[config.mk]
export PLATFORM = ihp-sg13g2
export DESIGN_NAME = regfile_wb_ctrl_flat
export DESIGN_NICKNAME = d
export VERILOG_FILES = /design/src/rtl/regfile_wb_pkg.sv /design/src/rtl/regfile_wb_ctrl_if.sv /design/src/rtl/regfile_wb_ctrl_wb_fifo.sv /design/src/rtl/regfile_wb_ctrl.sv /design/src/flat_wrapper.sv
export SDC_FILE = /design/constraint.sdc
export NUM_CORES = 1
export LEC_CHECK = 0
export ABC_CLOCK_PERIOD_IN_PS = 1300
export BUFFER_PORTS_ARGS = -buffer_cell sg13g2_buf_2
export CAP_MARGIN = 20
export CELL_PAD_IN_SITES_DETAIL_PLACEMENT = 1
export CELL_PAD_IN_SITES_GLOBAL_PLACEMENT = 1
export CORE_UTILIZATION = 44
export DETAILED_ROUTE_END_ITERATION = 8
export PLACE_DENSITY_LB_ADDON = 0.1
export SLEW_MARGIN = 30
export SYNTH_ARGS = -nofsm -noshare
export SYNTH_HDL_FRONTEND = slang
export SYNTH_SLANG_ARGS = --single-unit
[constraint.sdc]
create_clock -name clk -period 1.3 [get_ports clk]
set_input_delay 0.065 -clock clk [delete_from_list [all_inputs] [get_ports clk]]
set_output_delay 0.065 -clock clk [all_outputs]
set_load 0.02 [all_outputs]
[src/rtl/regfile_wb_pkg.sv]
// Shared types and constants for the register-file write-back controller.
package regfile_wb_pkg;

    localparam int RF_ADDR_W = 3;
    localparam int RF_DATA_W = 32;

    localparam logic SEL_ALU = 1'b0;
    localparam logic SEL_ID  = 1'b1;

    // One queued register-file write: which source produced it, where it goes, what it writes.
    typedef struct packed {
        logic                 sel;
        logic [RF_ADDR_W-1:0] addr;
        logic [RF_DATA_W-1:0] data;
    } wb_entry_t;

endpackage

[src/rtl/regfile_wb_ctrl_if.sv]
// Bundle of the write-back controller's producer handshakes, register-file
// write port and bypass lookup. The slave view belongs to the controller,
// the master view to whatever surrounds it (pipeline stages, register file).
interface regfile_wb_ctrl_if;
    import regfile_wb_pkg::*;

    logic                 alu_valid;
    logic [RF_ADDR_W-1:0] alu_addr;
    logic [RF_DATA_W-1:0] alu_data;
    logic                 alu_ready;

    logic                 id_valid;
    logic [RF_ADDR_W-1:0] id_addr;
    logic [RF_DATA_W-1:0] id_data;
    logic                 id_ready;

    logic [RF_ADDR_W-1:0] w_addr;
    logic                 w_enable;
    logic                 w_select;
    logic [RF_DATA_W-1:0] w_alu;
    logic [RF_DATA_W-1:0] w_id;

    logic [RF_ADDR_W-1:0] rd_addr_0;
    logic [RF_ADDR_W-1:0] rd_addr_1;
    logic                 byp_hit_0;
    logic                 byp_hit_1;
    logic [RF_DATA_W-1:0] byp_data_0;
    logic [RF_DATA_W-1:0] byp_data_1;

    modport master (
        output alu_valid, alu_addr, alu_data, id_valid, id_addr, id_data,
               rd_addr_0, rd_addr_1,
        input  alu_ready, id_ready, w_addr, w_enable, w_select, w_alu, w_id,
               byp_hit_0, byp_hit_1, byp_data_0, byp_data_1
    );

    modport slave (
        input  alu_valid, alu_addr, alu_data, id_valid, id_addr, id_data,
               rd_addr_0, rd_addr_1,
        output alu_ready, id_ready, w_addr, w_enable, w_select, w_alu, w_id,
               byp_hit_0, byp_hit_1, byp_data_0, byp_data_1
    );

endinterface

[src/rtl/regfile_wb_ctrl_wb_fifo.sv]
// Dual-push, single-pop circular buffer of pending register-file writes.
// Push slot 0 is always older than push slot 1; a lone push1 lands at the tail.
module wb_fifo
    import regfile_wb_pkg::*;
#(
    parameter int DEPTH = 4
) (
    input  logic                     clk,
    input  logic                     rst_n,
    input  logic                     push0,
    input  wb_entry_t                entry0,
    input  logic                     push1,
    input  wb_entry_t                entry1,
    input  logic                     pop,
    output wb_entry_t                head,
    output logic [$clog2(DEPTH):0]   count,
    output logic [$clog2(DEPTH)-1:0] head_ptr,
    output wb_entry_t [DEPTH-1:0]    entries
);

    localparam int PTR_W = $clog2(DEPTH);
    localparam int CNT_W = PTR_W + 1;

    wb_entry_t [DEPTH-1:0] mem;
    logic [PTR_W-1:0]      tail_ptr;
    logic [PTR_W-1:0]      wr1_ptr;

    // The second push follows the first only when the first actually happened.
    assign wr1_ptr  = tail_ptr + PTR_W'(push0);
    assign head     = mem[head_ptr];
    assign entries  = mem;

    // Pointer and occupancy bookkeeping; DEPTH is a power of two so pointers wrap for free.
    // NOTE: sequential state uses non-blocking assignments so every flop samples pre-edge values.
    always_ff @(posedge clk or negedge rst_n) begin
        if (!rst_n) begin
            head_ptr <= '0;
            tail_ptr <= '0;
            count    <= '0;
        end else begin
            head_ptr <= head_ptr + PTR_W'(pop);
            tail_ptr <= tail_ptr + PTR_W'(push0) + PTR_W'(push1);
            count    <= count + CNT_W'(push0) + CNT_W'(push1) - CNT_W'(pop);
        end
    end

    // Entry storage; slots are only meaningful while covered by count.
    // NOTE: the storage array has no reset; occupancy gates every read, so stale contents are harmless.
    always_ff @(posedge clk) begin
        if (push0) mem[tail_ptr] <= entry0;
        if (push1) mem[wr1_ptr]  <= entry1;
    end

endmodule

[src/rtl/regfile_wb_ctrl.sv]
// Write-back controller feeding the single write port of the 8x32 register file.
// Results from the ALU and ID stages are queued in program order (ALU older)
// and retired one per cycle from the queue head.
// Optional feature: define RF_WB_BYPASS_EN to enable the bypass lookup of
// queued-but-uncommitted values; otherwise byp_hit_k / byp_data_k are tied to 0.
module regfile_wb_ctrl #(
    parameter int DEPTH = 4
) (
    input  logic               clk,
    input  logic               rst_n,
    regfile_wb_ctrl_if.slave   bus
);
    import regfile_wb_pkg::*;

    localparam int PTR_W = $clog2(DEPTH);
    localparam int CNT_W = PTR_W + 1;
    localparam logic [CNT_W-1:0] CNT_ROOM1 = CNT_W'(DEPTH - 1);
    localparam logic [CNT_W-1:0] CNT_ROOM2 = CNT_W'(DEPTH - 2);

    logic [CNT_W-1:0]      count;
    logic [PTR_W-1:0]      head_ptr;
    wb_entry_t             head;
    wb_entry_t [DEPTH-1:0] entries;
    wb_entry_t             alu_entry;
    wb_entry_t             id_entry;
    logic                  alu_acc;
    logic                  id_acc;
    logic                  pop;

    // Readiness looks only at the registered count, never at this cycle's pop.
    assign bus.alu_ready = (count <= CNT_ROOM1);
    assign bus.id_ready  = bus.alu_valid ? (count <= CNT_ROOM2) : (count <= CNT_ROOM1);

    assign alu_acc   = bus.alu_valid & bus.alu_ready;
    assign id_acc    = bus.id_valid  & bus.id_ready;
    assign alu_entry = '{sel: SEL_ALU, addr: bus.alu_addr, data: bus.alu_data};
    assign id_entry  = '{sel: SEL_ID,  addr: bus.id_addr,  data: bus.id_data};

    // The register file commits the head at every edge where something is queued.
    assign pop = (count != '0);

    wb_fifo #(.DEPTH(DEPTH)) u_fifo (
        .clk      (clk),
        .rst_n    (rst_n),
        .push0    (alu_acc),
        .entry0   (alu_entry),
        .push1    (id_acc),
        .entry1   (id_entry),
        .pop      (pop),
        .head     (head),
        .count    (count),
        .head_ptr (head_ptr),
        .entries  (entries)
    );

    // Write port is a gated view of the head; an empty queue drives all zeros.
    assign bus.w_enable = pop;
    assign bus.w_addr   = pop ? head.addr : '0;
    assign bus.w_select = pop ? head.sel  : 1'b0;
    assign bus.w_alu    = (pop && head.sel == SEL_ALU) ? head.data : '0;
    assign bus.w_id     = (pop && head.sel == SEL_ID)  ? head.data : '0;

`ifdef RF_WB_BYPASS_EN
    logic [PTR_W-1:0]     idx;
    logic                 hit_0;
    logic                 hit_1;
    logic [RF_DATA_W-1:0] data_0;
    logic [RF_DATA_W-1:0] data_1;

    // Walk live entries oldest to youngest so the youngest match overwrites older ones.
    // NOTE: every variable gets a default before the loop so no latch is inferred.
    always_comb begin
        idx    = '0;
        hit_0  = 1'b0;
        hit_1  = 1'b0;
        data_0 = '0;
        data_1 = '0;
        for (int i = 0; i < DEPTH; i++) begin
            idx = head_ptr + PTR_W'(i);
            if (CNT_W'(i) < count) begin
                if (entries[idx].addr == bus.rd_addr_0) begin
                    hit_0  = 1'b1;
                    data_0 = entries[idx].data;
                end
                if (entries[idx].addr == bus.rd_addr_1) begin
                    hit_1  = 1'b1;
                    data_1 = entries[idx].data;
                end
            end
        end
    end

    assign bus.byp_hit_0  = hit_0;
    assign bus.byp_hit_1  = hit_1;
    assign bus.byp_data_0 = data_0;
    assign bus.byp_data_1 = data_1;
`else
    assign bus.byp_hit_0  = 1'b0;
    assign bus.byp_hit_1  = 1'b0;
    assign bus.byp_data_0 = '0;
    assign bus.byp_data_1 = '0;
`endif

endmodule

[src/flat_wrapper.sv]
// flat-port wrapper written by rule: the top's interface ports become plain ports
module regfile_wb_ctrl_flat import regfile_wb_pkg::*;
#(
    parameter int DEPTH = 4
)
  (clk, rst_n, bus_alu_valid, bus_alu_addr, bus_alu_data, bus_id_valid, bus_id_addr, bus_id_data, bus_rd_addr_0, bus_rd_addr_1, bus_alu_ready, bus_id_ready, bus_w_addr, bus_w_enable, bus_w_select, bus_w_alu, bus_w_id, bus_byp_hit_0, bus_byp_hit_1, bus_byp_data_0, bus_byp_data_1);
  regfile_wb_ctrl_if bus_i ();
  input  logic clk;
  input  logic rst_n;
  input wire logic [$bits(bus_i.alu_valid)-1:0] bus_alu_valid;
  input wire logic [$bits(bus_i.alu_addr)-1:0] bus_alu_addr;
  input wire logic [$bits(bus_i.alu_data)-1:0] bus_alu_data;
  input wire logic [$bits(bus_i.id_valid)-1:0] bus_id_valid;
  input wire logic [$bits(bus_i.id_addr)-1:0] bus_id_addr;
  input wire logic [$bits(bus_i.id_data)-1:0] bus_id_data;
  input wire logic [$bits(bus_i.rd_addr_0)-1:0] bus_rd_addr_0;
  input wire logic [$bits(bus_i.rd_addr_1)-1:0] bus_rd_addr_1;
  output wire logic [$bits(bus_i.alu_ready)-1:0] bus_alu_ready;
  output wire logic [$bits(bus_i.id_ready)-1:0] bus_id_ready;
  output wire logic [$bits(bus_i.w_addr)-1:0] bus_w_addr;
  output wire logic [$bits(bus_i.w_enable)-1:0] bus_w_enable;
  output wire logic [$bits(bus_i.w_select)-1:0] bus_w_select;
  output wire logic [$bits(bus_i.w_alu)-1:0] bus_w_alu;
  output wire logic [$bits(bus_i.w_id)-1:0] bus_w_id;
  output wire logic [$bits(bus_i.byp_hit_0)-1:0] bus_byp_hit_0;
  output wire logic [$bits(bus_i.byp_hit_1)-1:0] bus_byp_hit_1;
  output wire logic [$bits(bus_i.byp_data_0)-1:0] bus_byp_data_0;
  output wire logic [$bits(bus_i.byp_data_1)-1:0] bus_byp_data_1;
  assign bus_i.alu_valid = bus_alu_valid;
  assign bus_i.alu_addr = bus_alu_addr;
  assign bus_i.alu_data = bus_alu_data;
  assign bus_i.id_valid = bus_id_valid;
  assign bus_i.id_addr = bus_id_addr;
  assign bus_i.id_data = bus_id_data;
  assign bus_i.rd_addr_0 = bus_rd_addr_0;
  assign bus_i.rd_addr_1 = bus_rd_addr_1;
  assign bus_alu_ready = bus_i.alu_ready;
  assign bus_id_ready = bus_i.id_ready;
  assign bus_w_addr = bus_i.w_addr;
  assign bus_w_enable = bus_i.w_enable;
  assign bus_w_select = bus_i.w_select;
  assign bus_w_alu = bus_i.w_alu;
  assign bus_w_id = bus_i.w_id;
  assign bus_byp_hit_0 = bus_i.byp_hit_0;
  assign bus_byp_hit_1 = bus_i.byp_hit_1;
  assign bus_byp_data_0 = bus_i.byp_data_0;
  assign bus_byp_data_1 = bus_i.byp_data_1;
  regfile_wb_ctrl #(.DEPTH(DEPTH)) u_core (.clk(clk), .rst_n(rst_n), .bus(bus_i));
endmodule
[ihp-sg13g2_excerpts/config.mk]
# Some lines of ihp-sg13g2/config.mk
# A value set with ?= is a default, which the design's own settings replace.
export DONT_USE_CELLS += \
sg13g2_lgcp_1 \
sg13g2_sighold \
sg13g2_slgcp_1 \
sg13g2_dfrbp_2
export MIN_ROUTING_LAYER    ?= Metal2
export MAX_ROUTING_LAYER    ?= Metal5
[ihp-sg13g2_excerpts/tech.lef]
# Some lines of ihp-sg13g2/lef/sg13g2_tech.lef
LAYER Metal1
  TYPE ROUTING ;
  DIRECTION HORIZONTAL ;
  PITCH 0.42 ;
  WIDTH 0.16 ;
END Metal1
LAYER Metal2
  TYPE ROUTING ;
  DIRECTION VERTICAL ;
  PITCH 0.48 ;
  WIDTH 0.20 ;
END Metal2
LAYER Metal3
  TYPE ROUTING ;
  DIRECTION HORIZONTAL ;
  PITCH 0.42 ;
  WIDTH 0.20 ;
END Metal3
LAYER Metal4
  TYPE ROUTING ;
  DIRECTION VERTICAL ;
  PITCH 0.48 ;
  WIDTH 0.20 ;
END Metal4
LAYER Metal5
  TYPE ROUTING ;
  DIRECTION HORIZONTAL ;
  PITCH 0.42 ;
  WIDTH 0.20 ;
END Metal5
# Some lines of ihp-sg13g2/lef/sg13g2_stdcell.lef
SITE CoreSite
  CLASS CORE ;
  SIZE 0.48 BY 3.78 ;
END CoreSite
[ihp-sg13g2_excerpts/setRC.tcl]
# Some lines of ihp-sg13g2/setRC.tcl
# Resistance in kohm and capacitance in pF, per um of wire. Final timing uses extracted values instead.
set_layer_rc -layer Metal2 -resistance 2.53519E-03 -capacitance 1.69121E-04
set_layer_rc -layer Metal3 -resistance 1.54329E-03 -capacitance 1.82832E-04
set_layer_rc -layer Metal4 -resistance 6.31424E-04 -capacitance 1.66454E-04
set_layer_rc -layer Metal5 -resistance 6.84051E-04 -capacitance 8.57431E-05
set_wire_rc -signal -resistance 2.07259E-03 -capacitance 1.73072E-04
set_wire_rc -clock -resistance 2.48603E-03 -capacitance 1.44812E-04
[ihp-sg13g2_excerpts/cells.lib]
/* Excerpt of the cell library that the flow read, with its values unchanged. It holds, for a
   selection of cell families, the type with the most total area after synthesis of the first run.
   Some cells of the worst setup path after layout of the first run are included. Delay tables are
   given for some arcs of that path. Other cells, attributes and tables are omitted. */
/* ihp-sg13g2/lib/sg13g2_stdcell_typ_1p20V_25C.lib */
library (sg13g2_stdcell_typ_1p20V_25C) {
  delay_model : table_lookup;
  capacitive_load_unit (1,pf);
  leakage_power_unit : "1pW";
  time_unit : "1ns";
  voltage_unit : "1V";
  nom_temperature : 25;
  nom_voltage : 1.2;
  operating_conditions (sg13g2_stdcell_typ_1p20V_25C) {
    process : 1;
    temperature : 25;
    voltage : 1.2;
  }
  lu_table_template (TIMING_DELAY_7x7ds1) {
    variable_1 : input_net_transition;
    variable_2 : total_output_net_capacitance;
  }
  cell (sg13g2_a22oi_1) {
    area : 10.8486;
    cell_leakage_power : 138.865;
    pin (Y) {
      direction : "output";
      function : "!((A1*A2)+(B1*B2))";
    }
    pin (A1) {
      direction : "input";
      capacitance : 0.00310361;
    }
    pin (A2) {
      direction : "input";
      capacitance : 0.00309569;
    }
    pin (B1) {
      direction : "input";
      capacitance : 0.00303787;
    }
    pin (B2) {
      direction : "input";
      capacitance : 0.00301539;
    }
  }
  cell (sg13g2_buf_8) {
    area : 23.5872;
    pin (X) {
      direction : "output";
      function : "A";
      timing () {
        related_pin : "A";
        timing_sense : positive_unate;
        timing_type : combinational;
        cell_rise (TIMING_DELAY_7x7ds1) {
          index_1 ("0.0186, 0.0966, 0.174, 0.3294, 0.6408, 1.263, 2.5074");
          index_2 ("0.001, 0.1872, 0.312, 0.5184, 0.864, 1.44, 2.4");
          values ( \
            "0.0558704, 0.128711, 0.172578, 0.244419, 0.365035, 0.565099, 0.898737", \
            "0.0936785, 0.167695, 0.211413, 0.283443, 0.403843, 0.604508, 0.938082", \
            "0.118276, 0.194256, 0.23788, 0.309986, 0.430223, 0.630608, 0.964049", \
            "0.153844, 0.234287, 0.277558, 0.348997, 0.468887, 0.668695, 1.00243", \
            "0.202884, 0.292883, 0.335451, 0.406911, 0.526009, 0.725633, 1.05896", \
            "0.269509, 0.377137, 0.419155, 0.489546, 0.608051, 0.806617, 1.13888", \
            "0.359444, 0.487487, 0.536873, 0.606497, 0.725066, 0.923544, 1.25452" \
          );
        }
      }
    }
    pin (A) {
      direction : "input";
      capacitance : 0.00856578;
    }
  }
  cell (sg13g2_dfrbpq_1) {
    area : 48.9888;
    cell_leakage_power : 510.516;
    pin (Q) {
      direction : "output";
      function : "IQ";
    }
    pin (CLK) {
      direction : "input";
      capacitance : 0.00276968;
    }
    pin (D) {
      direction : "input";
      capacitance : 0.00141962;
    }
    pin (RESET_B) {
      direction : "input";
      capacitance : 0.00508666;
    }
    ff (IQ,IQN) {
      clear : "RESET_B'";
      clocked_on : "CLK";
      next_state : "D";
    }
  }
  cell (sg13g2_inv_1) {
    area : 5.4432;
    cell_leakage_power : 63.0032;
    pin (Y) {
      direction : "output";
      function : "!(A)";
    }
    pin (A) {
      direction : "input";
      capacitance : 0.00286745;
    }
  }
  cell (sg13g2_mux4_1) {
    area : 38.1024;
    cell_leakage_power : 464.975;
    pin (X) {
      direction : "output";
      function : "(A0*(!S0*!S1))+(A1*(S0*!S1))+(A2*(!S0*S1))+(A3*(S0*S1))";
    }
    pin (A0) {
      direction : "input";
      capacitance : 0.0027824;
    }
    pin (A1) {
      direction : "input";
      capacitance : 0.00275974;
    }
    pin (A2) {
      direction : "input";
      capacitance : 0.00278105;
    }
    pin (A3) {
      direction : "input";
      capacitance : 0.00284281;
    }
    pin (S0) {
      direction : "input";
      capacitance : 0.00824878;
    }
    pin (S1) {
      direction : "input";
      capacitance : 0.00501805;
    }
  }
  cell (sg13g2_nor2_2) {
    area : 10.8864;
    pin (Y) {
      direction : "output";
      function : "!(A+B)";
      timing () {
        related_pin : "A";
        timing_sense : negative_unate;
        timing_type : combinational;
        cell_rise (TIMING_DELAY_7x7ds1) {
          index_1 ("0.0186, 0.0966, 0.174, 0.3294, 0.6408, 1.263, 2.5074");
          index_2 ("0.001, 0.0234, 0.039, 0.0648, 0.108, 0.18, 0.3");
          values ( \
            "0.0393946, 0.106203, 0.15156, 0.226241, 0.351065, 0.55913, 0.905332", \
            "0.0627281, 0.136898, 0.183051, 0.258155, 0.383367, 0.591488, 0.938075", \
            "0.0745904, 0.16073, 0.209575, 0.286174, 0.411712, 0.620061, 0.966714", \
            "0.0886413, 0.198483, 0.254663, 0.338018, 0.468399, 0.678387, 1.02547", \
            "0.103554, 0.253653, 0.325128, 0.424193, 0.570256, 0.792368, 1.14477", \
            "0.12346, 0.326083, 0.422011, 0.551189, 0.728166, 0.984079, 1.36435", \
            "0.151259, 0.4223, 0.551574, 0.725507, 0.961217, 1.27751, 1.72753" \
          );
        }
      }
    }
    pin (A) {
      direction : "input";
      capacitance : 0.00580332;
    }
    pin (B) {
      direction : "input";
      capacitance : 0.00560432;
    }
  }
  cell (sg13g2_o21ai_1) {
    area : 9.072;
    cell_leakage_power : 126.64;
    pin (Y) {
      direction : "output";
      function : "!((A1+A2)*B1)";
    }
    pin (A1) {
      direction : "input";
      capacitance : 0.00337155;
    }
    pin (A2) {
      direction : "input";
      capacitance : 0.0033406;
    }
    pin (B1) {
      direction : "input";
      capacitance : 0.00320963;
    }
  }
}
Word level (Yosys, flattened, before mapping). Index checks and enable logic that the tools add are counted.

Add/subtract/negate cells: 6. Order comparisons: 7. Mux-type cells: 15. Bitwise logic cells: 3. Reductions and logical operators: 5.

Operators by type and width (count): bitwise mux 144 bit (2); two-way mux 144 bit (2); demux 36 bit (select 2 bit) (2); two-way mux 36 bit (3); binary-select mux 36 bit (select 2 bit) (1); two-way mux 32 bit (2); < comparator 2 x 3 -> 1 bit, second input constant (3); adder 2 x 1 -> 2 bit (3); adder 3 x 1 -> 3 bit (2); less-or-equal comparator 3 x 2 -> 1 bit, second input constant (2); greater-or-equal comparator 2 x 1 -> 1 bit, second input constant (2); logical AND 1 bit (4); two-way mux 3 bit (1); nonzero test 3 bit (1); subtractor 3 x 1 -> 3 bit (1); bitwise AND 1 bit (2); two-way mux 1 bit (2); inverter 1 bit (1).

Register bits: 151. Bits of input ports: 80. Word-level logic and storage cells: 51.

Logic depth before layout (Yosys ltp). Gate-level depths: netlist of the first run.

Word-level depth: 9. Depth in mapped cells: 8.

Cells and area by module. From an unflattened synthesis of the first run, not the netlist that was laid out.

Cell total of the unflattened synthesis: 961. Area total of the unflattened synthesis: 15690.9 µm².

Modules (own cells, without submodules): wb_fifo (instances 1, cells an instance 773, area an instance 14121.5 µm², seq. area each 7397.3 µm²); regfile_wb_ctrl (instances 1, cells an instance 188, area an instance 1569.5 µm², seq. area each 0.0 µm²).

Worst setup path before layout of the first run. Ideal clock, no wire load.

Kind: register to register. Start: register u_core.u_fifo.tail_ptr[0]. End: register u_core.u_fifo.mem, in the netlist u_core.u_fifo.entries[100]. Setup time: 0.124 ns. Arrival: 0.921 ns. Required time: 1.176 ns. Setup slack: 0.254 ns. Stages on the path, launching flop included: 9. Path through: dfrbpq_1 > buf_8 > nor2b_1 > and4_1 > buf_8 > or2_2 > buf_16 > buf_16 > o21ai_1.

Cells in the longest elaborated chain, start to end: 8. Elaborated cells between the ends (all ways): 15. Those cells by class: add/sub: 1; order compare: 4; mux: 8; reduce/logical: 2.

Ends and longest elaborated chain: start, declared (line regfile_wb_ctrl_wb_fifo.sv:25) `logic [PTR_W-1:0] tail_ptr;`; start signal, assigned (line regfile_wb_ctrl_wb_fifo.sv:42) `tail_ptr <= tail_ptr + PTR_W'(push0) + PTR_W'(push1);`; parallel branches: the longest is 7 deep, another holds < comparator 2 x 3 -> 1 bit; two-way mux 144 bit * (line regfile_wb_ctrl_wb_fifo.sv:51) `if (push1) mem[wr1_ptr] <= entry1;`; end signal, assigned by index (line regfile_wb_ctrl_wb_fifo.sv:50) `if (push0) mem[tail_ptr] <= entry0;`; end signal, assigned by index (line regfile_wb_ctrl_wb_fifo.sv:51); end, declared (line regfile_wb_ctrl_wb_fifo.sv:24) `wb_entry_t [DEPTH-1:0] mem;`.

Mark *: on every way between the ends.

Worst setup path in the final report of the first run.
Start: register u_core.u_fifo.head_ptr[0]. End: output port bus_w_alu[3].

Cells in the longest elaborated chain, start to end: 5.

Ends and longest elaborated chain: start, declared (line regfile_wb_ctrl_wb_fifo.sv:17) `output logic [$clog2(DEPTH)-1:0] head_ptr,`; start signal, assigned (line regfile_wb_ctrl_wb_fifo.sv:41) `head_ptr <= head_ptr + PTR_W'(pop);`; binary-select mux 36 bit (select 2 bit) * (line regfile_wb_ctrl_wb_fifo.sv:30) `assign head = mem[head_ptr];`; two-way mux 36 bit (not written as such) * (line regfile_wb_ctrl_wb_fifo.sv:30); inverter 1 bit (line regfile_wb_ctrl.sv:60) `assign bus.w_alu = (pop && head.sel == SEL_ALU) ? head.data : '0;`; logical AND 1 bit (line regfile_wb_ctrl.sv:60); two-way mux 32 bit * (line regfile_wb_ctrl.sv:60); end, declared (line flat_wrapper.sv:23) `output wire logic [$bits(bus_i.w_alu)-1:0] bus_w_alu;`.

Mark *: on every way between the ends. The rest lies on a longest branch, timed or not. The select of a mux whose other input is x is not followed.

Cells and area after synthesis of the first run, for the excerpt's cell types.
Instances and area: dfrbpq_1 (count 151, area 7397.3 µm²); mux4_1 (count 36, area 1371.7 µm²); o21ai_1 (count 150, area 1360.8 µm²); inv_1 (count 147, area 800.2 µm²); a22oi_1 (count 71, area 770.3 µm²); buf_8 (count 13, area 306.6 µm²); nor2_2 (count 1, area 10.9 µm²); other types (30) (count 524, area 5105.7 µm²); total (count 1093, area 17123.4 µm²).

Worst setup path after layout of the first run, arc by arc. With extracted wires. A load is pins plus wire; the timer also models wire resistance, so a delay can differ from the table's value at that load.

Kind: register to output. Clock arrival at the launching flip-flop: 0.3671 ns.

Arcs: dfrbpq_2 (timing arc CLK to Q, edges rise to rise, input wire delay 0.0000 ns, slew at the input 0.0254 ns, output load 0.0232 pF, arc delay 0.2054 ns, arrival at the output 0.5725 ns); mux4_1 (timing arc S0 to X, edges rise to fall, input wire delay 0.0003 ns, slew at the input 0.0590 ns, output load 0.0137 pF, arc delay 0.2610 ns, arrival at the output 0.8338 ns); nor2_2 (timing arc A to Y, edges fall to rise, input wire delay 0.0002 ns, slew at the input 0.0709 ns, output load 0.0226 pF, arc delay 0.1240 ns, arrival at the output 0.9580 ns); buf_8 (timing arc A to X, edges rise to rise, input wire delay 0.0002 ns, slew at the input 0.1127 ns, output load 0.0779 pF, arc delay 0.1284 ns, arrival at the output 1.0865 ns); buf_2 (timing arc A to X, edges rise to rise, input wire delay 0.0007 ns, slew at the input 0.0533 ns, output load 0.0101 pF, arc delay 0.0867 ns, arrival at the output 1.1740 ns); and2_2 (timing arc B to X, edges rise to rise, input wire delay 0.0001 ns, slew at the input 0.0329 ns, output load 0.0176 pF, arc delay 0.1205 ns, arrival at the output 1.2946 ns); buf_8 (timing arc A to X, edges rise to rise, input wire delay 0.0005 ns, slew at the input 0.0530 ns, output load 0.0263 pF, arc delay 0.0824 ns, arrival at the output 1.3774 ns).

Arrival: 1.3780 ns. Required time: 1.2350 ns. Setup slack: -0.1430 ns.

==> metrics.txt, run 1 <==
sequential power share approximately a third; Tapcells 0; Ports around 220; Initial DRC Count about 660; CTS Buf Count 49; mux contribution to synthesized area between 8 and 9%; Worst-Skew Late Latency about 0.37 ns; RSZ-0062 raised after global routing true; VDD IR max approximately 17 mV; hold crit path type in -> reg; die area 54000 um^2; Startpoint Class flip-flop; switching portion of total power 31.1%; max-cap violations 0; average wire per standard cell 32.0 um; clk buf depth 3; largest family of logic cells by synthesized area simple AND/OR/NAND/NOR gates; Crit Path Max Fanout 6; compound-gate portion of the synthesized area between 10% and 20%; routed vias 9604; post-synthesis simple-gate area fraction between 15 and 20%; initial antenna violation count 0; remaining global-route overflow 0; FP Rows 51; Yosys warnings 1; fin worst setup slack -0.143 ns; synthesized flop and latch total around 150; fin nets ~1700; max frequency around 690 MHz; Initial DRT Pass Iterations 4; synth top area cells dfrbpq_1 (43%), mux4_1 (8.0%), o21ai_1 (7.9%); global-route wire length before repair around 75000 um; sw power roughly 9300 uW; Hold Fails Final Rpt 0; critical path's most frequent cell buf_8; XOR/XNOR Fraction of Synth Area less than 1%; area of placed instances 19900 um^2; core area roughly 38000 um^2; internal power ~21000 uW; arrival time worst endpoint 1.38 ns; WS Path Type reg -> out; post-detail-place hpwl ~37000 um; post-route cell area around 24000 um^2; share of layout cells above drive strength 1 a little under a quarter; CTS tree done; largest net degree at the start of global routing 17; IO Port Bufs between 100 and 150; Starting Density a little under half; vias in the first global route 9844; synthesized area around 17000 um^2; DR DRC count 0; Critical-path top delay cell mux4_1; Clock transition at path regs around 0.03 ns; Final Wtd Congestion around 0.53; CP Capture Type output port; outcome complete, but fails checks; CTS sink cnt between 150 and 200; Root Driver buf_8; dpl ws -0.0749 ns; pins over their fanout limit 1; Total GRT Usage about an eighth; final worst-path cycle share 111%; Layout area overhead 39.2%; sequential area share after synthesis about 43%; drt via density ~6; Chip Width 232 um; top cell type by total area after synthesis dfrbpq_1; Fillers 2482; Clk pwr share between 15 and 20%; CP peak stage delay about 0.26 ns; final setup fails 65; PD cells 1250 nW/um^2; violated checks fanout limit, setup timing; Die H approximately 230 um; slew at the pin with the worst max-slew slack about 0.28 ns; area share of the leading cell type in the synthesized netlist roughly 43%; Max H-tree Level 5; syn_area_per_cell roughly 16 um^2; Tmin final 1.44 ns; diode count 0; Slew Viols, Final 0; Pleak between 0.9 and 1 uW; Post-DRT Antenna Nets 0; critical path required time 1.24 ns; crit path cell chain mux4_1 -> nor2_2 -> buf_8 -> buf_2 -> and2_2 -> buf_8; Clock Skew slightly below 0.006 ns; relative slew slack about nine tenths; Mapped Cells around 1100; Comb pwr share 47.8%; Post-Route WL 51000 um; Distinct cells, synth 37
power by group through the flow:
stage          Clock [uW]  Sequential (uW)  Combinational, uW
2_1_floorplan           0             9900               7490
3_3_place_gp            0            10200              10900
3_5_place_dp            0            10300              11200
4_1_cts              5370            10200              12700
5_1_grt              5590            10400              15200
6_report             5350            10200              14200
critical path, delay by kind of cell, from the launching register on:
kind	cells	cell delay (ns)
buf+inv	3	0.30
flops	1	0.21
mux	1	0.26
simple gates	2	0.24
synth_stat cells:
library cell and n:
and4_1 2, nand2_2 2, nor2b_1 36, xnor2_1 2, buf_4 22, or2_2 1
nor3_2 1, inv_2 1, buf_8 13, nor2b_2 2, nand2b_1 6, nand2_1 39
a21oi_1 3, nor2_1 8, tielo 1, nand4_1 1, tiehi 1, inv_1 147
nor3_1 72, or2_1 1, xor2_1 2, o21ai_1 150, a22oi_1 71, buf_2 39
and3_1 1, a21o_1 1, and2_1 38, buf_16 4, a221oi_1 35, mux4_1 36
nand3_1 72, dfrbpq_1 151, mux2_1 2, nor4_2 1, nor2_2 1, nor4_1 35
buf_1 93
final timing paths:
| check | from | to | slack [ns] | cells after the start |
|---|---|---|---|---|
| max | u_core.u_fifo.head_ptr[0] | bus_w_alu[3] | -0.14 | 6 |
| min | bus_alu_valid | u_core.u_fifo.entries[107] | 0.05 | 4 |
| max reg2reg | u_core.u_fifo.count[2] | u_core.u_fifo.entries[87] | 0.05 | 8 |
| min reg2reg | u_core.u_fifo.entries[84] | u_core.u_fifo.entries[84] | 0.30 | 2 |
| max in group asynchronous | rst_n | u_core.u_fifo.count[0] | 0.97 | 2 |
| min in group asynchronous | rst_n | u_core.u_fifo.tail_ptr[1] | 0.31 | 2 |
flip-flops by register name, summed over array words and instances, names as in the netlist:
signal / flops
u_core.u_fifo.count: 3
u_core.u_fifo.entries: 144
u_core.u_fifo.head_ptr: 2
u_core.u_fifo.tail_ptr: 2
logic make-up (layout without fill, tap and decap cells):
kind of cell	after synthesis	count (layout)
simple gates	319	319
mux	38	38
flops	151	151
buf+inv	319	614
other cells	2	210
xor+xnor	4	4
compound gates	260	260
routing by layer:
metal   vias up  global-route usage [%]  wire [um]
Metal1     4719                       -          -
Metal2     4538                    31.8      27700
Metal3      347                    17.8      21000
Metal4        0                   0.218       2340
Metal5        -                       0          0
timing repair:
| item | CTS | global route |
|---|---|---|
| gates resized for setup | 60 | 86 |
| setup buffers | 8 | 19 |
| pin swaps | 5 | 8 |
| hold buffers | 71 | 0 |
| hold endpoints to repair | 147 | 0 |
| gates cloned | 0 | 0 |
| endpoints found under the setup margin | 100 | 141 |
area by class of cell:
type | count | area (um^2) | area share, %
clock buffer | 49 | 1500 | 6.31
clock inverter | 9 | 49.0 | 0.206
inverter | 148 | 815 | 3.42
multi-input combinational | 621 | 7210 | 30.3
sequential | 151 | 7410 | 31.1
tie | 210 | 1520 | 6.39
timing repair buffer | 408 | 5320 | 22.3
through the flow:
| step | hold WS (ns) | total power (uW) | utilization (%) | TNS, ns | cells |
|---|---|---|---|---|---|
| after CTS | 0.0357 | 28300 | 61.0 | -7.41 | 1580 |
| after global routing | 0.0538 | 31200 | 62.8 | -11.53 | 1596 |
| final | 0.0491 | 29800 | 62.8 | -6.24 | 1596 |
| after detailed placement | 0.285 | 21400 | 52.5 | -0.898 | 1445 |
| after floorplan | 0.162 | 17400 | - | 0 | 1301 |
| after global placement | 0.280 | 21100 | 52.4 | 0 | 1444 |
layout by cell type (no fill, tap or decap), drive strengths merged, types with 3 or more instances in the layout:
master	count
nand2b	6
nor4	36
tiehi	144
a21oi	3
buf	386
o21ai	150
nor2	9
inv	157
dfrbpq	151
nand3	72
mux4	36
nor2b	38
a22oi	71
a221oi	35
and2	38
nor3	73
nand2	41
dlygate4sd3	71
tielo	66
No activity file was read; power rests on OpenSTA's default activity.
==> run 2: changes to the inputs <==
- ABC_CLOCK_PERIOD_IN_PS: 1300 -> 1200
- CORE_UTILIZATION: 44 -> 40
- clock period: 1.3 -> 1.2 ns (I/O delays scaled with it)
==> run 2 against run 1 <==
The run still ends with fanout limit, setup timing unresolved; combinational power grew 13%; final area up 3.1%; via count shrank 2.8%; critical endpoint is now bus_w_id[8]; final cell count grew 1.3%; register-to-register slack lost 0.05 ns; clock skew rose by 0.0011 ns; worst hold slack lost 0.0045 ns; die area grew 8.5%; count of clock-buffer cells in the layout unchanged; sequential share of layout area fell by 0.93 points.
==> metrics.txt, run 2 (synthesis gave the netlist of run 1 again) <==
Worst-Skew Late Latency 0.37 ns (about the same); drt via density 5.78 (-4.0%); fin nets 1690 (+1.3%); diode count 0 (unchanged); Fillers 2753 (+11%); max FFs per register 144 (unchanged); Clock transition at path regs 0.03 ns (about the same); Root Driver buf_8; Tmin final between 1 and 1.5 ns; Layout area overhead 43.5%; CTS sink cnt 151 (unchanged); relative slew slack 91.4% (+2.7 points); routed vias 9339 (-2.8%); average wire per standard cell 31.5 um (-1.5%); outcome complete, but fails checks; core area 42100 um^2 (+11%); final worst-path cycle share 120%; PD cells 1340 nW/um^2 (+6.8%); arrival time worst endpoint 1.38 ns (about the same); violated checks fanout limit, setup timing; multi-input combinational cell area 7300 um^2 (+1.2%); Tapcells 0 (unchanged); Reg area 7410 um^2 (unchanged); fin worst setup slack -0.239 ns (-0.0961 ns); Inst Count DP 1458 (+0.90%); share of layout cells above drive strength 1 25.1% (+2.4 points); clk buf depth 3 (unchanged); die area 58500 um^2 (+8.5%); RSZ-0062 raised after global routing true; Hold Fails Final Rpt 0 (unchanged); Max H-tree Level 5 (unchanged); initial antenna violation count 0 (unchanged); final core occ 58.3% (-4.5 points); vias in the first global route 9772 (-0.73%); largest net degree at the start of global routing 17 (unchanged); slew at the pin with the worst max-slew slack 0.214 ns (-0.0676 ns); max-cap violations 0 (unchanged); IO Port Bufs 144 (unchanged); Startpoint Class flip-flop; Starting Density 40.7% (-4.5 points); FP Rows 54 (+5.9%); Final Wtd Congestion 0.527 (-0.66%); pins over their fanout limit 1 (unchanged); Total GRT Usage 11.2% (-0.85 points); Clock Skew 0.00696 ns (+0.00105 ns); final setup fails 68 (+4.6%); Layout Cells excl Fill 1617 (+1.3%); global-route wire length before repair 74600 um (-0.17%); remaining global-route overflow 0 (unchanged); CTS tree done; post-detail-place hpwl 37600 um (+1.3%); CP Capture Type output port; Post-Route WL 50900 um (-0.16%); Post-DRT Antenna Nets 0 (unchanged); hold crit path type in -> reg; Initial DRT Pass Iterations 4 (unchanged); WS Path Type reg -> out; Crit Path Max Fanout 8 (+2); Die H 242 um (+4.1%); commonest cells after routing, fill and taps aside buf_2 (167), inv_1 (154), o21ai_1 (150), dfrbpq_1 (146), tiehi (144); commonest non-fill, non-tap cell in the layout buf_2; VDD IR max 20.9 mV (+24%); Chip Width 242 um (+4.1%); max frequency between 600 and 700 MHz; CTS Buf Count 49 (unchanged); Pleak 1.15 uW (+26%); Initial DRC Count 529 (-19%); DR DRC count 0 (unchanged); Slew Viols, Final 0 (unchanged); Ports 217 (unchanged); critical path required time 1.14 ns (-0.10 ns)
[run 2: path summary, 6_finish.rpt]
check / startpoint / end / slack (ns) / cells past startpoint
worst max-delay path: u_core.u_fifo.head_ptr[0] / bus_w_id[8] / -0.24 / 7
min in group asynchronous: rst_n / u_core.u_fifo.head_ptr[0] / 0.30 / 2
max in group asynchronous: rst_n / u_core.u_fifo.count[2] / 0.88 / 2
worst min-delay path: bus_id_valid / u_core.u_fifo.count[0] / 0.04 / 5
worst min register to register: u_core.u_fifo.entries[95] / u_core.u_fifo.entries[95] / 0.30 / 2
worst max register to register: u_core.u_fifo.count[0] / u_core.u_fifo.entries[3] / 0 / 9
[run 2: metal layers]
layer   up-vias  share of wire [%]  GRT usage, %  wire length [um]
Metal1     4751                  -             -                 -
Metal4        2                3.1         0.262              1580
Metal3      235                 43          17.4             21800
Metal5        -              0.063             0                32
Metal2     4351                 54          28.4             27500
[run 2: final cells by class]
type | count | share of cell area [%]
sequential | 151 | 30.1
multi-input combinational | 621 | 29.7
timing repair buffer | 429 | 24.3
tie | 210 | 6.20
clock buffer | 49 | 6.12
inverter | 148 | 3.30
clock inverter | 9 | 0.199
[run 2: repair_timing]
item | in CTS | in global routing
setup endpoints to repair | 70 | 200
hold buffers | 71 | 0
cloned | 0 | 0
setup buffers | 9 | 23
hold endpoints to repair | 147 | 0
gates resized for setup | 61 | 114
pin swaps | 4 | 13
[run 2: power by group]
group	total, uW	switching (uW)	internal [uW]
clock	5820	1840	3970
combinational	16000	7460	8540
sequential	11000	819	10200
total	32800	10100	22700
[run 2: stage by stage]
| stage | TNS, ns | power (uW) | hold slack (ns) | worst slack (ns) | cell area, um^2 |
|---|---|---|---|---|---|
| 6_report | -12.76 | 32800 | 0.0446 | -0.239 | 24600 |
| 5_1_grt | -20.14 | 34400 | 0.0334 | -0.355 | 24600 |
| 4_1_cts | -15.14 | 31400 | 0.0150 | -0.268 | 23700 |
| 3_5_place_dp | -0.00670 | 23600 | 0.278 | -0.00670 | 20300 |
| 3_3_place_gp | 0 | 23400 | 0.278 | 0.0194 | 20300 |
| 2_1_floorplan | 0 | 18800 | 0.157 | 0.154 | 18600 |
[run 2: worst max-delay path: stages, from the launching register on]
cell and delay, ns:
dfrbpq_2 0.20, mux4_1 0.22, buf_2 0.09, nand2_2 0.10
buf_8 0.13, buf_16 0.09, nor2b_1 0.07, buf_2 0.12
==> run 3: changes to the inputs <==
--- a/config.mk
+++ b/config.mk
@@ -14,4 +14,5 @@
 export DETAILED_ROUTE_END_ITERATION = 8
 export PLACE_DENSITY_LB_ADDON = 0.1
+export RECOVER_POWER = 50
 export SLEW_MARGIN = 30
 export SYNTH_ARGS = -nofsm -noshare
==> constraint.sdc (replaced) <==
create_clock -name clk -period 1.2 [get_ports clk]
set_input_delay 0.24 -clock clk [delete_from_list [all_inputs] [get_ports clk]]
set_output_delay 0.24 -clock clk [all_outputs]
set_load 0.02 [all_outputs]
==> run 3 against run 2 <==
The run still ends with fanout limit, setup timing unresolved; clock skew about the same; global-route usage decreased by 0.66 points; maximum frequency decreased by 10%; critical path type unchanged; largest power group unchanged; highest routed layer is now Metal4.
==> metrics.txt, run 3 (synthesis gave the netlist of run 1 again) <==
DRT Metal2 WL 26900 um (-2.3%); Tapcells 0 (unchanged); max-cap violations 0 (unchanged); DR DRC count 0 (unchanged); Total GRT Usage 10.6% (-0.66 points); CTS sink cnt 151 (unchanged); CTS tree done; max frequency 623 MHz (-10%); slew at the pin with the worst max-slew slack 0.251 ns (+0.0361 ns); Slew Viols, Final 0 (unchanged); commonest cells after routing, fill and taps aside buf_2 (157), inv_1 (155), o21ai_1 (150), dfrbpq_1 (147), tiehi (144); hold crit path type in -> reg; initial antenna violation count 0 (unchanged); relative slew slack 90.0% (-1.4 points); Starting Density 40.7% (unchanged); total negative slack -37.07 ns (-24.30 ns); Post-DRT Antenna Nets 0 (unchanged); fin nets 1648 (-2.5%); post-route cell area 24400 um^2 (-0.52%); FP Rows 54 (unchanged); Clock Skew 0.00662 ns (-0.000339 ns); Post-Route WL 49200 um (-3.3%); Die H 242 um (unchanged); share of layout cells above drive strength 1 27.1% (+2.0 points); reg2reg path depth 9 (unchanged); Worst Setup SP u_core.u_fifo.head_ptr[0]; core area 42100 um^2 (unchanged); commonest non-fill, non-tap cell in the layout buf_2; outcome complete, but fails checks; Startpoint Class flip-flop; Design Power 32500 uW (-0.99%); Max H-tree Level 5 (unchanged); vias in the first global route 9675 (-0.99%); CTS Buf Count 49 (unchanged); Reg-to-Reg End u_core.u_fifo.entries[92]; Crit Path Max Fanout 8 (unchanged); final setup fails 211 (+210%); Layout area overhead 42.7%; pins over their fanout limit 1 (unchanged); Worst R2R Start u_core.u_fifo.count[1]; Chip Width 242 um (unchanged); Final Wtd Congestion 0.514 (-2.4%); Tmin final 1.61 ns (+0.167 ns); Root Driver buf_8; PD cells 1330 nW/um^2 (-0.47%); area of placed instances 21100 um^2 (+3.8%); remaining global-route overflow 0 (unchanged); average wire per standard cell 31.3 um (-0.74%); global-route wire length before repair 70800 um (-5.2%); FF-to-FF setup slack -0.18 ns (-0.18 ns); die area 58500 um^2 (unchanged); fin worst setup slack -0.406 ns (-0.167 ns); Metal4 WL 1370 um (-13%); drt via density 5.85 (+1.3%); final worst-path cycle share 134% (+14 points); WS Path Type reg -> out; routed vias 9214 (-1.3%); Pleak 1.16 uW (+0.37%); post-detail-place hpwl 36800 um (-2.0%); Clock transition at path regs 0.03 ns (about the same); arrival time worst endpoint 1.37 ns (about the same); violated checks fanout limit, setup timing; diode count 0 (unchanged); critical path endpoint bus_w_id[21]; WL Metal3 21000 um (-3.8%); largest net degree at the start of global routing 17 (unchanged); Ports 217 (unchanged); critical path required time 0.96 ns (-0.18 ns); clk buf depth 3 (unchanged); IO Port Bufs 144 (unchanged); Worst-Skew Late Latency 0.37 ns (about the same); Hold Fails Final Rpt 0 (unchanged); CP Capture Type output port; Initial DRC Count 527 (-0.38%); Initial DRT Pass Iterations 4 (unchanged); VDD IR max 20.0 mV (-4.1%); RSZ-0062 raised after global routing true; WHS 0.0787 ns (+0.0342 ns); max FFs per register 144 (unchanged)
==> run 3: worst min-delay path by stage <==
stage	from	to	slack, ns	cells past startpoint
2_1_floorplan	u_core.u_fifo.entries[100]	u_core.u_fifo.entries[100]	0.28	2
3_3_place_gp	u_core.u_fifo.entries[128]	u_core.u_fifo.entries[128]	0.29	2
3_5_place_dp	u_core.u_fifo.entries[122]	u_core.u_fifo.entries[122]	0.29	2
4_1_cts	bus_id_data[17]	u_core.u_fifo.entries[17]	0.05	3
5_1_grt	bus_alu_data[13]	u_core.u_fifo.entries[13]	0.03	3
6_report	bus_id_data[25]	u_core.u_fifo.entries[25]	0.08	3
==> run 3: final cells by class <==
class	count	area (um^2)
inverters	148	831
tie cells	210	1520
flip-flops and latches	151	7400
repair buffers	387	5690
clock inverters	9	49.0
fillers	2778	17700
clock buffers	49	1500
multi-input cells	621	7440
==> run 3: worst max-delay path, cell delays in order, from the launching register on <==
cell	delay, ns
dfrbpq_2	0.19
mux4_1	0.22
buf_1	0.09
nand2_2	0.12
buf_8	0.13
buf_8	0.09
nor2b_1	0.06
buf_2	0.11
==> run 3: per-layer routing <==
metal   GRT usage, %  share of wire [%]  up-vias
Metal1             -                  -     4668
Metal2          26.5                 55     4324
Metal3          16.7                 43      222
Metal4             0                2.8        0
Metal5             0                  0        -
==> run 3: report_power, final <==
part	switching (uW)	internal (uW)
Clock	1820	3970
Combinational	7290	8370
Sequential	858	10200
Total	9970	22500
==> run 3: timing repair <==
action,in CTS,in global routing
pin swaps,7,43
resized for setup,58,130
setup buffers,19,20
hold buffers,0,0
hold endpoints to repair,0,0
endpoints found under the setup margin,84,163
==> run 3: metrics by stage <==
stage | setup slack [ns] | util [%] | cells
after floorplan | 0.0491 | - | 1301
after global placement | -0.0885 | 49.9 | 1477
after detailed placement | -0.115 | 50.0 | 1479
after CTS | -0.423 | 55.2 | 1556
after global routing | -0.502 | 58.0 | 1575
final | -0.406 | 58.0 | 1575
